## src/rtl/riscv_pkg.sv

```systemverilog
// Shared RISC-V core definitions: widths, reset PC, NOP encoding, base opcodes
// and the instruction-fetch FSM state type.
package riscv_pkg;

    localparam int unsigned XLEN             = 32;
    localparam logic [31:0] RESET_PC_DEFAULT = 32'h0000_0000;
    localparam logic [31:0] NOP_INSTR        = 32'h0000_0013;

    localparam logic [6:0] OPC_LOAD   = 7'b000_0011;
    localparam logic [6:0] OPC_STORE  = 7'b010_0011;
    localparam logic [6:0] OPC_BRANCH = 7'b110_0011;
    localparam logic [6:0] OPC_OP_IMM = 7'b001_0011;

    typedef enum logic [1:0] {
        StIdle,
        StWait,
        StDrain
    } fetch_state_e;

endpackage

```

## src/rtl/fetch_buffer.sv

```systemverilog
// Synchronous FIFO of fetched {instr, pc} pairs with flush; presents a NOP at
// PC 0 whenever it is empty.
module fetch_buffer
    import riscv_pkg::*;
#(
    parameter int unsigned Depth = 2,
    parameter int unsigned PcW   = XLEN,
    localparam int unsigned PtrW = $clog2(Depth),
    localparam int unsigned CntW = $clog2(Depth) + 1
) (
    input  logic            clk,
    input  logic            rst,
    input  logic            flush_i,
    input  logic            push_i,
    input  logic [31:0]     instr_i,
    input  logic [PcW-1:0]  pc_i,
    input  logic            pop_i,
    output logic [31:0]     instr_o,
    output logic [PcW-1:0]  pc_o,
    output logic [CntW-1:0] count_o
);

    logic [31:0]     instr_mem [Depth];
    logic [PcW-1:0]  pc_mem    [Depth];
    logic [PtrW-1:0] wr_ptr_q;
    logic [PtrW-1:0] rd_ptr_q;
    logic [CntW-1:0] count_q;

    always_ff @(posedge clk) begin
        if (rst || flush_i) begin
            wr_ptr_q <= '0;
            rd_ptr_q <= '0;
            count_q  <= '0;
        end else begin
            if (push_i) begin
                wr_ptr_q <= wr_ptr_q + PtrW'(1);
            end
            if (pop_i) begin
                rd_ptr_q <= rd_ptr_q + PtrW'(1);
            end
            case ({push_i, pop_i})
                2'b10:   count_q <= count_q + CntW'(1);
                2'b01:   count_q <= count_q - CntW'(1);
                default: count_q <= count_q;
            endcase
        end
    end

    always_ff @(posedge clk) begin
        if (push_i) begin
            instr_mem[wr_ptr_q] <= instr_i;
            pc_mem[wr_ptr_q]    <= pc_i;
        end
    end

    always_comb begin
        instr_o = NOP_INSTR;
        pc_o    = '0;
        if (count_q != '0) begin
            instr_o = instr_mem[rd_ptr_q];
            pc_o    = pc_mem[rd_ptr_q];
        end
    end

    assign count_o = count_q;

endmodule

```

## src/rtl/instr_fetch_unit.sv

```systemverilog
// Instruction fetch: owns the PC, issues one outstanding word fetch at a time and
// buffers returned instructions for decode; redirects flush everything.
module instr_fetch_unit #(
    parameter int unsigned     XLEN      = 32,
    parameter logic [XLEN-1:0] RESET_PC  = XLEN'(riscv_pkg::RESET_PC_DEFAULT),
    parameter int unsigned     BUF_DEPTH = 2
) (
    input  logic            clk,
    input  logic            rst,
    output logic            imem_req_valid,
    output logic [XLEN-1:0] imem_req_addr,
    input  logic            imem_req_ready,
    input  logic            imem_rsp_valid,
    input  logic [31:0]     imem_rsp_data,
    output logic            instr_valid,
    output logic [31:0]     instr,
    output logic [XLEN-1:0] instr_pc,
    input  logic            instr_ready,
    input  logic            redirect_valid,
    input  logic [XLEN-1:0] redirect_pc
);

    import riscv_pkg::*;

    localparam int unsigned     CntW    = $clog2(BUF_DEPTH) + 1;
    localparam logic [CntW-1:0] FullCnt = CntW'(BUF_DEPTH);

    fetch_state_e    state_q;
    logic [XLEN-1:0] fetch_pc_q;
    logic [XLEN-1:0] inflight_pc_q;
    logic [CntW-1:0] count;
    logic            buf_valid;
    logic            req_fire;
    logic            push;
    logic            pop;
    logic            unused_redirect_lsb;

    assign unused_redirect_lsb = ^redirect_pc[1:0];

    // Requests only leave IDLE, so "no outstanding" is implied; the credit check
    // then reduces to free buffer space.
    assign buf_valid      = (count != '0);
    assign imem_req_valid = !rst && !redirect_valid && (state_q == StIdle) && (count < FullCnt);
    assign imem_req_addr  = fetch_pc_q;
    assign req_fire       = imem_req_valid && imem_req_ready;
    assign push           = !rst && !redirect_valid && (state_q == StWait) && imem_rsp_valid;
    assign pop            = !rst && !redirect_valid && buf_valid && instr_ready;
    assign instr_valid    = !rst && buf_valid;

    always_ff @(posedge clk) begin
        if (rst) begin
            state_q       <= StIdle;
            fetch_pc_q    <= RESET_PC;
            inflight_pc_q <= '0;
        end else if (redirect_valid) begin
            fetch_pc_q <= {redirect_pc[XLEN-1:2], 2'b00};
            // A response landing in the redirect cycle closes the old request.
            if ((state_q != StIdle) && !imem_rsp_valid) begin
                state_q <= StDrain;
            end else begin
                state_q <= StIdle;
            end
        end else begin
            unique case (state_q)
                StIdle: begin
                    if (req_fire) begin
                        inflight_pc_q <= fetch_pc_q;
                        fetch_pc_q    <= fetch_pc_q + XLEN'(4);
                        state_q       <= StWait;
                    end
                end
                StWait: begin
                    if (imem_rsp_valid) begin
                        state_q <= StIdle;
                    end
                end
                StDrain: begin
                    if (imem_rsp_valid) begin
                        state_q <= StIdle;
                    end
                end
                default: state_q <= StIdle;
            endcase
        end
    end

    fetch_buffer #(
        .Depth (BUF_DEPTH),
        .PcW   (XLEN)
    ) u_fetch_buffer (
        .clk     (clk),
        .rst     (rst),
        .flush_i (redirect_valid),
        .push_i  (push),
        .instr_i (imem_rsp_data),
        .pc_i    (inflight_pc_q),
        .pop_i   (pop),
        .instr_o (instr),
        .pc_o    (instr_pc),
        .count_o (count)
    );

endmodule

```

## config.mk

```make
export PLATFORM = asap7
export DESIGN_NAME = instr_fetch_unit
export DESIGN_NICKNAME = d
export VERILOG_FILES = /design/src/rtl/riscv_pkg.sv /design/src/rtl/fetch_buffer.sv /design/src/rtl/instr_fetch_unit.sv
export SDC_FILE = /design/constraint.sdc
export NUM_CORES = 1
export LEC_CHECK = 0
export ABC_CLOCK_PERIOD_IN_PS = 298
export BUFFER_PORTS_ARGS = -buffer_cell BUFx2_ASAP7_75t_R
export CAP_MARGIN = 10
export CORE_AREA = 1.2 1.2 17 17.2
export CORNER = TC
export CTS_BUF_LIST = BUFx4_ASAP7_75t_R BUFx8_ASAP7_75t_R
export CTS_CLUSTER_SIZE = 40
export DETAILED_ROUTE_END_ITERATION = 10
export DIE_AREA = 0 0 18.2 18.4
export PLACE_DENSITY = 0.86
export SYNTH_ARGS = -nofsm -noshare
export SYNTH_HDL_FRONTEND = slang
export SYNTH_SLANG_ARGS = --single-unit
```

## constraint.sdc

```tcl
# times in ps, capacitances in fF
create_clock -name clk -period 298 [get_ports clk]
set_input_delay 74.5 -clock clk [delete_from_list [all_inputs] [get_ports clk]]
set_output_delay 74.5 -clock clk [all_outputs]
set_load 1 [all_outputs]
```

==> results, run 1 <==
- The run finished, with violations left.
- The final reports fail on setup timing.
- During I/O placement, the number of pins put on the boundary was about 170.
- The proportion of synthesized chip area in sequential cells is approximately 43%.
- The M4 wire length is between 300 and 400 µm.
- In this design, the stage delay of the slowest critical-path cell is ~90 ps.
- The worst hold slack is roughly 11 ps.
- After the first detailed-routing iteration, the DRC count stood at around 240.
- Dividing the detail-routed wire length by the instance count gives about 2.1 µm.
- Global routing finished with a remaining overflow of 0.
- Summed over all layers, the routed wires come to between 2000 and 3000 µm.
- The endpoint arrival time on the critical path is roughly 290 ps.
- The number of max-cap violations is 0.
- The number of hold-slack violations in the final timing report is 0.
- STA classifies the critical path startpoint as a flop.
- The wire length on M3 is 1340 µm.
- The largest fanout on the critical path is between 40 and 50.
- The worst slew slack as a fraction of its limit is around three quarters.
- The synthesized netlist contains 34 unique library cells.
- The critical path in this run is classified as reg -> out.
- The via count of the first global-routing pass was 8,717.
- In the routed design, unresolved DRC markers number 0.
- Clock latency on the worst-skew pair, taken at its later pin, is 83 ps.
- The share of synthesized area in the top cell type comes to a little over two fifths.
- Across every metal layer, demand over resource in global routing totals under 10%.
- Setup repair after global routing could not meet its margin everywhere.
- The root buffer selected by CTS is BUFx4.
- The sum of buffers and inverters on the critical path is 2.
- The maximum level of the CTS H-tree is 4.
- The number of clock buffers inserted by TritonCTS is 17.
- The final instance area is 157 µm².
- Total power for the finished layout comes to ~1.8 mW.
- The worst-path cell with the longest stage delay is DFFHQNx3.
- The length of routed wiring on M2 is around 1000 µm.
- The clock arrives with a little over 7 ps of skew.
- By area the synthesized netlist is led by DFFHQNx1 (43%), NAND2x1 (8.6%), OA211x2 (8.1%), AO21x1 (5.5%), AND2x2 (4.9%).
- Relative to the synthesized area, the layout overhead comes to 20.0%.
- The final worst-path setup slack is -62.2 ps.
- The element type at the critical path end is an output pin.
- Counting along the longest clock path gives a buffer depth of 2.
- The final antenna-violating net count is 0.
- Once the floorplan was initialized, standard cells occupied between 50% and 60% of the core.
- Clock-pin slew was measured on the worst setup and hold paths at 24 ps.
- The post-route minimum period is 360 ps.
- The weighted congestion at the end of routability-driven global placement is 0.549.
- The core footprint is about 250 µm².
- The average instance in the mapped netlist occupies 0.128 µm².
- The number of input and output port buffers inserted is 161.
- The total iterations of the first detailed-routing run is 3.
- For this run, the number of Yosys warnings is 1.
- The largest net degree at the start of global routing is 55.
- Across the VDD grid, the largest voltage drop is around 0.0046 V.
- The required arrival time at the worst endpoint is 224 ps.
- The type of the tightest min-delay check is in -> reg.
- The cell count after synthesis came out at roughly 1.0k.
- The analysis attributes to cell leakage a power of around 160 nW.
- The final setup violation count is 66.
- The count of pins over their slew limit is 0.
- Measured along the y axis, the die boundary spans 18.4 µm.
- Before CTS, the worst setup slack after placement is -9.53 ps.
- The full die area is between 300 and 400 µm².
- The CTS tree is built.
- The post-detailed-placement cell area is about 150 µm².
- The top routing layer in use is M5.
- The post-DP HPWL is approximately 2000 µm.
- The die is approximately 18 µm wide.
- The layout cell share with drive strength beyond 1 is a little over two fifths.
- Summed over all instances, the cell type with the most area after synthesis is DFFHQNx1.
- Traced cell by cell, the critical path runs through BUFx12f > OA211x2 > BUFx2.
- Clock tree synthesis found a total of 191 sinks.
- The via count normalized by instance count is about 7.3.
- 0 antenna diodes ended up in the layout.
- The routed layout has about 9.8k vias.
- In the final design database the tool counted between 1k and 1.5k nets.
- The first global-routing pass estimated roughly 4300 µm of wire.
- The cell area that synthesis handed to floorplanning was between 100 and 150 µm².
- The transition at the pin with the smallest max-transition slack is ~86 ps.
- Grouping stages by cell kind, the critical path spends the most delay in flip-flops.
- Measured on the finished design, the core utilization comes to between 60% and 70%.
- Row generation in the floorplan step produced 58 rows.
- Synthesis inferred between 150 and 200 register bits.
- The power per unit of standard cell area is approximately 11,000 mW/mm².
- The maximum frequency from static timing analysis is about 2800 MHz.
- The final critical path takes up 121% of the cycle.
==> stage by stage <==
| stage | setup TNS [ps] | cells |
|---|---|---|
| 2_1_floorplan | -71.4 | 1026 |
| 3_3_place_gp | -64.0 | 1280 |
| 3_5_place_dp | -113 | 1280 |
| 4_1_cts | -3509 | 1322 |
| 5_1_grt | -4338 | 1339 |
| 6_report | -3584 | 1339 |
==> final cells by class <==
type	count	area [µm²]
timing repair buffer	249	22.8
clock inverter	15	2.60
sequential	191	55.8
inverter	103	4.53
tie	4	0.175
fill	1150	89.4
clock buffer	17	2.90
tap	116	3.38
multi-input combinational	644	64.5
==> worst paths after layout <==
kind	start	to	slack [ps]	cells after the start
min	redirect_pc[20]	imem_req_addr[20]	11	3
max reg2reg	u_fetch_buffer.count_o[1]	imem_req_addr[10]	-7	8
min reg2reg	u_fetch_buffer.pc_mem[0][23]	u_fetch_buffer.pc_mem[0][23]	54	1
max	flop	instr[7]	-62	3
==> worst min-delay path, stage by stage <==
cell and delay, ps:
BUFx2 16, AOI22x1 9, AOI21x1 9
==> power by group <==
part	leakage (nW)	internal, mW	switching, mW
sequential	43.2	0.904	0.0802
clock	6.21	0.223	0.315
combinational	111	0.165	0.112
==> sequential cells by signal, indices dropped and copies added (netlist names), named ones only <==
name,flops
u_fetch_buffer.instr_mem,64
u_fetch_buffer.pc_mem,60
imem_req_addr,30
inflight_pc_q,30
state_q,2
u_fetch_buffer.count_o,2
u_fetch_buffer.rd_ptr_q,1
u_fetch_buffer.wr_ptr_q,1
==> cell families (layout without fill, tap and decap cells) <==
family	count (synthesis)	after routing	synth area share [%]
other	1	4	0.0335
DFF	191	191	42.7
AOI/OAI and AO/OA	305	305	25.5
buffers and inverters	187	384	8.36
and+or+nand+nor	335	335	23.0
xor gates and xnor gates	4	4	0.514
==> metal layers <==
layer,GRT usage [%],up-vias
M4,3.68,114
M3,18.9,666
M5,2.66,0
M7,0,-
M6,0,0
M2,23.0,5170
M1,-,3810
==> synth_stat cells <==
library cell and number:
DFFHQNx1 191, INVx2 1, XNOR2x1 2, AND2x2 73, OAI21x1 6, AO21x1 82
TIELOx1 1, XOR2x2 1, INVx1 102, OR2x2 6, AO31x2 1, OR4x1 19
AO32x1 10, NOR3x1 1, XNOR2x2 1, BUFx6f 2, OR3x1 18, OA21x2 55
AO22x2 1, AOI211x1 5, NAND2x1 129, OR5x1 9, AOI22x1 2, AND3x1 16
AO222x2 2, BUFx2 73, AO221x1 2, NOR2x1 60, AND4x1 4, AOI21x1 39
OA31x2 1, AO22x1 8, BUFx3 9, OA211x2 91
==> timing repair <==
action                     4_1_cts  5_1_grt
setup endpoints to repair       64       92
pin swaps                        2       10
cloned                           4        5
gates resized for setup         24       23
setup buffers                    6       13
hold buffers                     0        0
==> layout by cell type, fill, tap and decap left out, drive strengths merged <==
cell,netlist,final
AO31,1,1
OAI21,6,6
AO221,2,2
OR3,18,18
CKINVDC,0,4
AO32,10,10
OA211,91,91
OR4,19,19
BUF,84,266
OA21,55,55
AND3,16,16
AND4,4,4
NOR2,60,60
OA31,1,1
AOI211,5,5
OR2,6,6
AOI21,39,39
DFFHQN,191,191
XOR2,1,1
NOR3,1,1
XNOR2,3,3
AO21,82,82
AO22,9,9
INV,103,114
OR5,9,9
AOI22,2,2
AO222,2,2
NAND2,129,129
TIELO,1,4
AND2,73,73
Note: power is estimated with default switching activity, not from simulation.
==> inputs of run 2 (changes only) <==
--- a/config.mk
+++ b/config.mk
@@ -14,6 +14,7 @@
 export CTS_CLUSTER_SIZE = 40
 export DETAILED_ROUTE_END_ITERATION = 10
 export DIE_AREA = 0 0 18.2 18.4
+export GPL_TIMING_DRIVEN = 0
 export PLACE_DENSITY = 0.86
 export SYNTH_ARGS = -nofsm -noshare
 export SYNTH_HDL_FRONTEND = slang
==> results, run 2 (synthesis gave the netlist of run 1 again) <==
- The power per unit of standard cell area is about 11,000 mW/mm².
- The synthesis-to-layout area growth is 22.8%.
- CTS placed an instance of BUFx4 at the clock tree root.
- The final route contains 10.1k vias.
- For this run the aggregate overflow at the end of global routing stands at 0.
- After routing the design area is about 160 µm².
- After layout, the worst setup slack is -55.2 ps.
- The largest net degree at the start of global routing is 22.
- Setup violations remaining at the end of the flow were counted as 66.
- The sort of element at the start of the critical path is a flop.
- The global-route usage over all layers is a little over a tenth.
- The die span in x is 18.2 µm.
- The count of hold buffers inserted by post-cts repair is 0.
- Summing all placed instances gives a cell area of 146 µm².
- The largest fanout on the critical path is 10.
- The worst slack at placement is -40.4 ps.
- The category of the most critical setup path is reg -> out.
- Across the run, the number of max-cap violations was 0.
- The final reports fail on setup timing.
- The clock insertion delay at the later pin of the skew report is 84 ps.
- The smallest clock period supported by the final layout is computed as ~350 ps.
- In the layout the commonest cells are DFFHQNx1 (189), BUFx2 (160), NAND2x1 (126).
- The count of pins over their slew limit is 0.
- The number of clock buffers inserted by TritonCTS is 17.
- The min-delay analysis places its worst path in the category in -> reg.
- The total power of the final layout is 1.84 mW.
- STA puts the critical path data required time at ~220 ps.
- The number of buffers and inverters on the critical path is 3.
- The number of buffers on the longest clock path is 2.
- u_fetch_buffer.instr_mem holds more flip-flops than any other register.
- The transition at the pin with the smallest max-transition slack is 77.5 ps.
- Pin placement for this block handled 168 I/O pins.
- After detailed routing, the number of remaining DRC violations is 0.
- After layout, the worst path uses 119% of the clock period.
- After detailed routing, the number of vias per cell comes to between 7 and 8.
- The signal on the critical path passes through NAND2x2 > BUFx6f > BUFx12f > OA211x2 > BUFx3.
- The number of nets in the finished design is 1,306.
- The element type at the critical path end is an output pin.
- The worst-path cell with the longest stage delay is DFFHQNx1.
- The via count of the first global-routing pass was just over 9k.
- The analysis attributes to cell leakage a power of between 150 and 200 nW.
- Cells with a size suffix above 1 make up roughly 44% of the layout.
- The maximum frequency from static timing analysis is between 2000 and 3000 MHz.
- Once layout is complete, the cells apart from fillers number roughly 1.4k.
- CTS built an H-tree with a depth of 4.
- Detailed placement ended at an HPWL of around 2200 µm.
- The pre-antenna-repair detailed-routing pass consisted of 4 iterations.
- The most common library cell in the layout ignoring fill and taps is DFFHQNx1.
- The run finished, with violations left.
- The weighted congestion at the end of routability-driven global placement is 0.566.
- The total wire length after detailed routing is between 3000 and 4000 µm.
- Setup repair after global routing could not meet its margin everywhere.
- The flip-flop count of the largest register, all copies and words added is 64.
- In this run the tightest slew margin relative to its limit is approximately 76%.
- The critical path's largest stage delay is around 65 ps.
- The initial utilization of the core area, before any placement, comes to between 50% and 60%.
- 0 antenna diodes ended up in the layout.
- In the final layout, the registers with the most flip-flops are u_fetch_buffer.instr_mem: 64 flops, u_fetch_buffer.pc_mem: 60 flops.
- The first-pass GRT wire length is between 4000 and 5000 µm.
- Clock-pin slew was measured on the worst setup and hold paths at 27 ps.
- The number of hold-slack violations in the final timing report is 0.
- The core region is about 250 µm².
- Across the routed clock network, the largest skew measured is between 7 and 8 ps.
- After detailed routing, the average wire length per cell comes to about 2.2 µm.
- The largest vdd supply drop is between 0.005 and 0.006 V.
- The cell family contributing the most delay on the critical path is buffers and inverters.
- The final antenna-violating net count is 0.
- The total instance count after detailed placement is 1,300.
- The CTS tree is built.
- Data on the critical path arrives at its endpoint at around 280 ps.
- The number of cell rows is 58.
- The die boundary height is 18.4 µm.
- The full die area is about 330 µm².
- Counting every sink on the clock net gives between 150 and 200.
- The detailed router's first-iteration violation count is 213.
- The number of input and output port buffers inserted is about 160.
-- run 2: worst reg2reg max path, delay by kind of cell (launching register included) --
kind	cells	stage delay (ps)
AND/OR/NAND/NOR	4	108
AO/OA/AOI/OAI	1	39
buffers and inverters	3	78
flip-flops	1	65
-- run 2: report_power, final --
part           switching [mW]  internal [mW]
combinational           0.113          0.162
clock                   0.341          0.233
sequential             0.0828          0.904
-- run 2: path summary, 6_finish.rpt --
path                               start                               to  slack [ps]  cells past startpoint
max            u_fetch_buffer.count_o[1]                     instr_pc[15]         -55                      5
min                    imem_rsp_data[19]  u_fetch_buffer.instr_mem[0][19]           7                      2
max reg2reg    u_fetch_buffer.count_o[1]                imem_req_addr[10]          -3                      8
min reg2reg  u_fetch_buffer.pc_mem[0][6]      u_fetch_buffer.pc_mem[0][6]          54                      1
-- run 2: final cells by class --
class,instances,area (µm²)
plain buffers,82,9.49
clock buffers,17,2.90
clock inverters,15,3.98
fillers,1135,85.7
inverters,103,4.55
multi-input cells,644,64.6
flip-flops and latches,191,55.7
well taps,116,3.38
tie cells,4,0.175
repair buffers,193,15.6
-- run 2: layer usage --
metal / wire (µm) / share of wire [%] / track usage (%) / vias to the layer above
M1: - / - / - / 3863
M2: 1080 / 35 / 25.4 / 5329
M3: 1470 / 48 / 21.3 / 756
M4: 406 / 13 / 3.17 / 126
M5: 108 / 3.5 / 2.94 / 0
M6: 0 / 0 / 0 / 0
M7: 0 / 0 / 0 / -
-- run 2: stage by stage --
stage / hold slack (ps) / utilization (%) / TNS, ps
4_1_cts: 8.95 / 64.5 / -3439
6_report: 7.36 / 65.2 / -3158
3_5_place_dp: 55.0 / 59.2 / -3345
2_1_floorplan: 53.5 / - / -71.4
3_3_place_gp: 54.5 / 59.2 / -3096
5_1_grt: 3.82 / 65.2 / -3749
-- run 2: repair_timing --
item                       in CTS  in global routing
setup buffers                  17                 13
gates cloned                    8                  0
setup endpoints to repair     128                186
pin swaps                       5                 12
resized for setup             123                 44
==> inputs of run 3 (changes only) <==
--- a/config.mk
+++ b/config.mk
@@ -8,14 +8,14 @@
 export ABC_CLOCK_PERIOD_IN_PS = 298
 export BUFFER_PORTS_ARGS = -buffer_cell BUFx2_ASAP7_75t_R
 export CAP_MARGIN = 10
-export CORE_AREA = 1.2 1.2 17 17.2
+export CORE_AREA = 1.2 1.2 17.2 17.4
 export CORNER = TC
-export CTS_BUF_LIST = BUFx4_ASAP7_75t_R BUFx8_ASAP7_75t_R
 export CTS_CLUSTER_SIZE = 40
 export DETAILED_ROUTE_END_ITERATION = 10
-export DIE_AREA = 0 0 18.2 18.4
+export DIE_AREA = 0 0 18.4 18.6
 export GPL_TIMING_DRIVEN = 0
-export PLACE_DENSITY = 0.86
+export PLACE_DENSITY = 0.85
+export RECOVER_POWER = 25
 export SYNTH_ARGS = -nofsm -noshare
 export SYNTH_HDL_FRONTEND = slang
 export SYNTH_SLANG_ARGS = --single-unit
==> results, run 3 (synthesis gave the netlist of run 1 again) <==
- The number of clock buffers inserted by TritonCTS is 17.
- The detailed router finished its first iteration with approximately 210 violations.
- The root buffer selected by CTS is BUFx4.
- TritonCTS built the clock tree.
- Max-cap violations in this run came to 0.
- The weighted congestion at the end of routability-driven global placement is between 0.5 and 0.6.
- The worst pin sits at a relative slew slack of 76.9%.
- The final setup violation count is 162.
- The clock net sink count is 191.
- At the worst endpoint, the required time is roughly 220 ps.
- The top register by number of flip-flops is u_fetch_buffer.instr_mem.
- The post-detailed-placement cell area is ~150 µm².
- The final worst-path setup slack is -63.6 ps.
- The critical path's largest stage delay is about 55 ps.
- The fill cell total of the finished layout is between 1k and 1.5k.
- STA puts the critical path data arrival time at ~290 ps.
- The via count normalized by instance count is approximately 7.4.
- In this run the horizontal extent of the chip is about 18 µm.
- The number of ports placed on the die boundary is roughly 170.
- Global routing used between 10% and 20% of the available tracks.
- The type of the tightest min-delay check is in -> reg.
- The number of cell rows is ~60.
- The top cell types in the final layout, fill and taps aside, are DFFHQNx1 (189), BUFx2 (144), NAND2x1 (119).
- The core footprint is between 200 and 300 µm².
- The worst path in the final design needs a cycle of roughly 360 ps, including I/O delays and setup.
- Derived from the worst setup path, the maximum achievable clock frequency is around 2800 MHz.
- Of the available clock period, the critical path in the final layout requires 121%.
- The clock reaches the later pin of the worst-skew pair after roughly 89 ps.
- The register with the most flip-flops in the layout has between 60 and 70 of them.
- The number of nets in the finished design is around 1.3k.
- STA classifies the critical path endpoint as an output pin.
- The critical path goes through BUFx6f > BUFx12f > BUFx3 > OA211x2 > BUFx3.
- The largest net degree at the start of global routing is 21.
- Clock-pin slew was measured on the worst setup and hold paths at 21 ps.
- Leaving out fill and tap cells, the most frequent cell in the layout is DFFHQNx1.
- In the final layout, the share of cells above drive strength 1 is 44.4%.
- The post-route core utilization is between 60% and 70%.
- From bottom edge to top edge, the die measures approximately 19 µm.
- In this run the worst path has a maximum fanout of 10.
- On the final layout, the worst hold slack is 7.62 ps.
- By startpoint and endpoint, the worst setup path is classified as reg -> out.
- The first global-routing pass estimated around 4600 µm of wire.
- Counting tap cells, the placed design contains a total of roughly 1.3k instances.
- The largest registers in the layout are u_fetch_buffer.instr_mem: 64 flops, u_fetch_buffer.pc_mem: 60 flops.
- The number of hold-slack violations in the final timing report is 0.
- The count of pins over their slew limit was 0.
- The number of antenna diodes in the final layout is 0.
- CTS built an H-tree with a depth of 4.
- The cell seen most often among critical-path stages is BUFx3.
- The worst setup path is launched from a flop.
- The final reports fail on setup timing.
- The full die area is 342 µm².
- The multi-input gate area in the final layout is between 60 and 70 µm².
- The power per unit of standard cell area is approximately 12,000 mW/mm².
- The via count of the first global-routing pass is roughly 9.2k.
- The post-DP HPWL is roughly 2200 µm.
- The static leakage is 172 nW.
- The DRC violation count after routing is 0.
- Global routing finished with a remaining overflow of 0.
- Setup repair after global routing could not meet its margin everywhere.
- On the critical path, the stage with the largest delay is an instance of DFFHQNx1.
- In this run the remaining antenna-violating nets after routing total 0.
- The run finished, with violations left.
- Once layout is complete, the cells apart from fillers number 1,360.
- The largest vdd supply drop is 0.00567 V.
- The sequential cell area in the final layout is ~56 µm².
- The synthesis-to-layout area growth is 23.3%.
- The number of input and output port buffers inserted is around 160.
- The worst clock skew is between 7 and 8 ps.
- The total wire length after detailed routing is ~3100 µm.
- The via count is 10.0k.
- For the pin with the worst max-slew slack, the measured transition is roughly 74 ps.
- The total iterations of the first detailed-routing run is 4.
- Overall power consumption after layout is estimated at 1.89 mW.
- No sink is reached through more buffers than the 2 on the longest clock path.
- The detailed-route wire length per cell is between 2 and 2.5 µm.
- After routing the design area is roughly 160 µm².
- Once the floorplan was initialized, standard cells occupied about half of the core.
## run 3: cell type report
class                   count  share of cell area [%]
plain buffers              83                    6.04
clock buffers              18                    2.14
clock inverters            14                    1.80
inverters                 103                    2.85
multi-input cells         644                    40.4
flip-flops and latches    191                    34.6
well taps                 118                    2.14
tie cells                   4                   0.109
repair buffers            185                    9.95
## run 3: report_power, final
| part | internal [mW] | switching [mW] | total [mW] |
|---|---|---|---|
| Clock | 0.279 | 0.340 | 0.619 |
| Combinational | 0.164 | 0.111 | 0.275 |
| Sequential | 0.906 | 0.0877 | 0.994 |
| Total | 1.35 | 0.538 | 1.89 |
## run 3: through the flow
stage	worst slack [ps]	setup TNS, ps
detailed placement	-41.0	-3414
floorplan	-2.38	-71.4
global route	-72.4	-5643
global placement	-37.0	-3083
CTS	-59.3	-3421
finish	-63.6	-4134
## run 3: path summary, 6_finish.rpt
kind	start	end	slack, ps	depth (start not counted)
setup / recovery	flop	instr_pc[6]	-64	5
setup reg to reg	state_q[0]	u_fetch_buffer.pc_mem[1][9]	-16	6
hold / removal	imem_rsp_data[11]	u_fetch_buffer.instr_mem[0][11]	8	2
hold reg to reg	u_fetch_buffer.pc_mem[0][20]	u_fetch_buffer.pc_mem[0][20]	54	1
## run 3: worst max-delay path, delay by kind of cell (launching register included)
kind	cells	cell delay [ps]
AOI/OAI and AO/OA	1	35
buffers and inverters	4	99
DFF	1	55
## run 3: per-layer routing
metal	up-vias	wire (µm)	track usage, %
M6	0	0	0
M3	721	1490	20.8
M1	3849	-	-
M4	102	387	3.46
M7	-	0	0
M5	0	92	2.34
M2	5328	1100	23.8
## run 3: repair_timing
| item | CTS | global route |
|---|---|---|
| endpoints found under the setup margin | 158 | 174 |
| setup buffers | 4 | 14 |
| pin swaps | 32 | 7 |
| hold buffers | 0 | 0 |
| gates resized for setup | 147 | 66 |
| cloned | 6 | 4 |
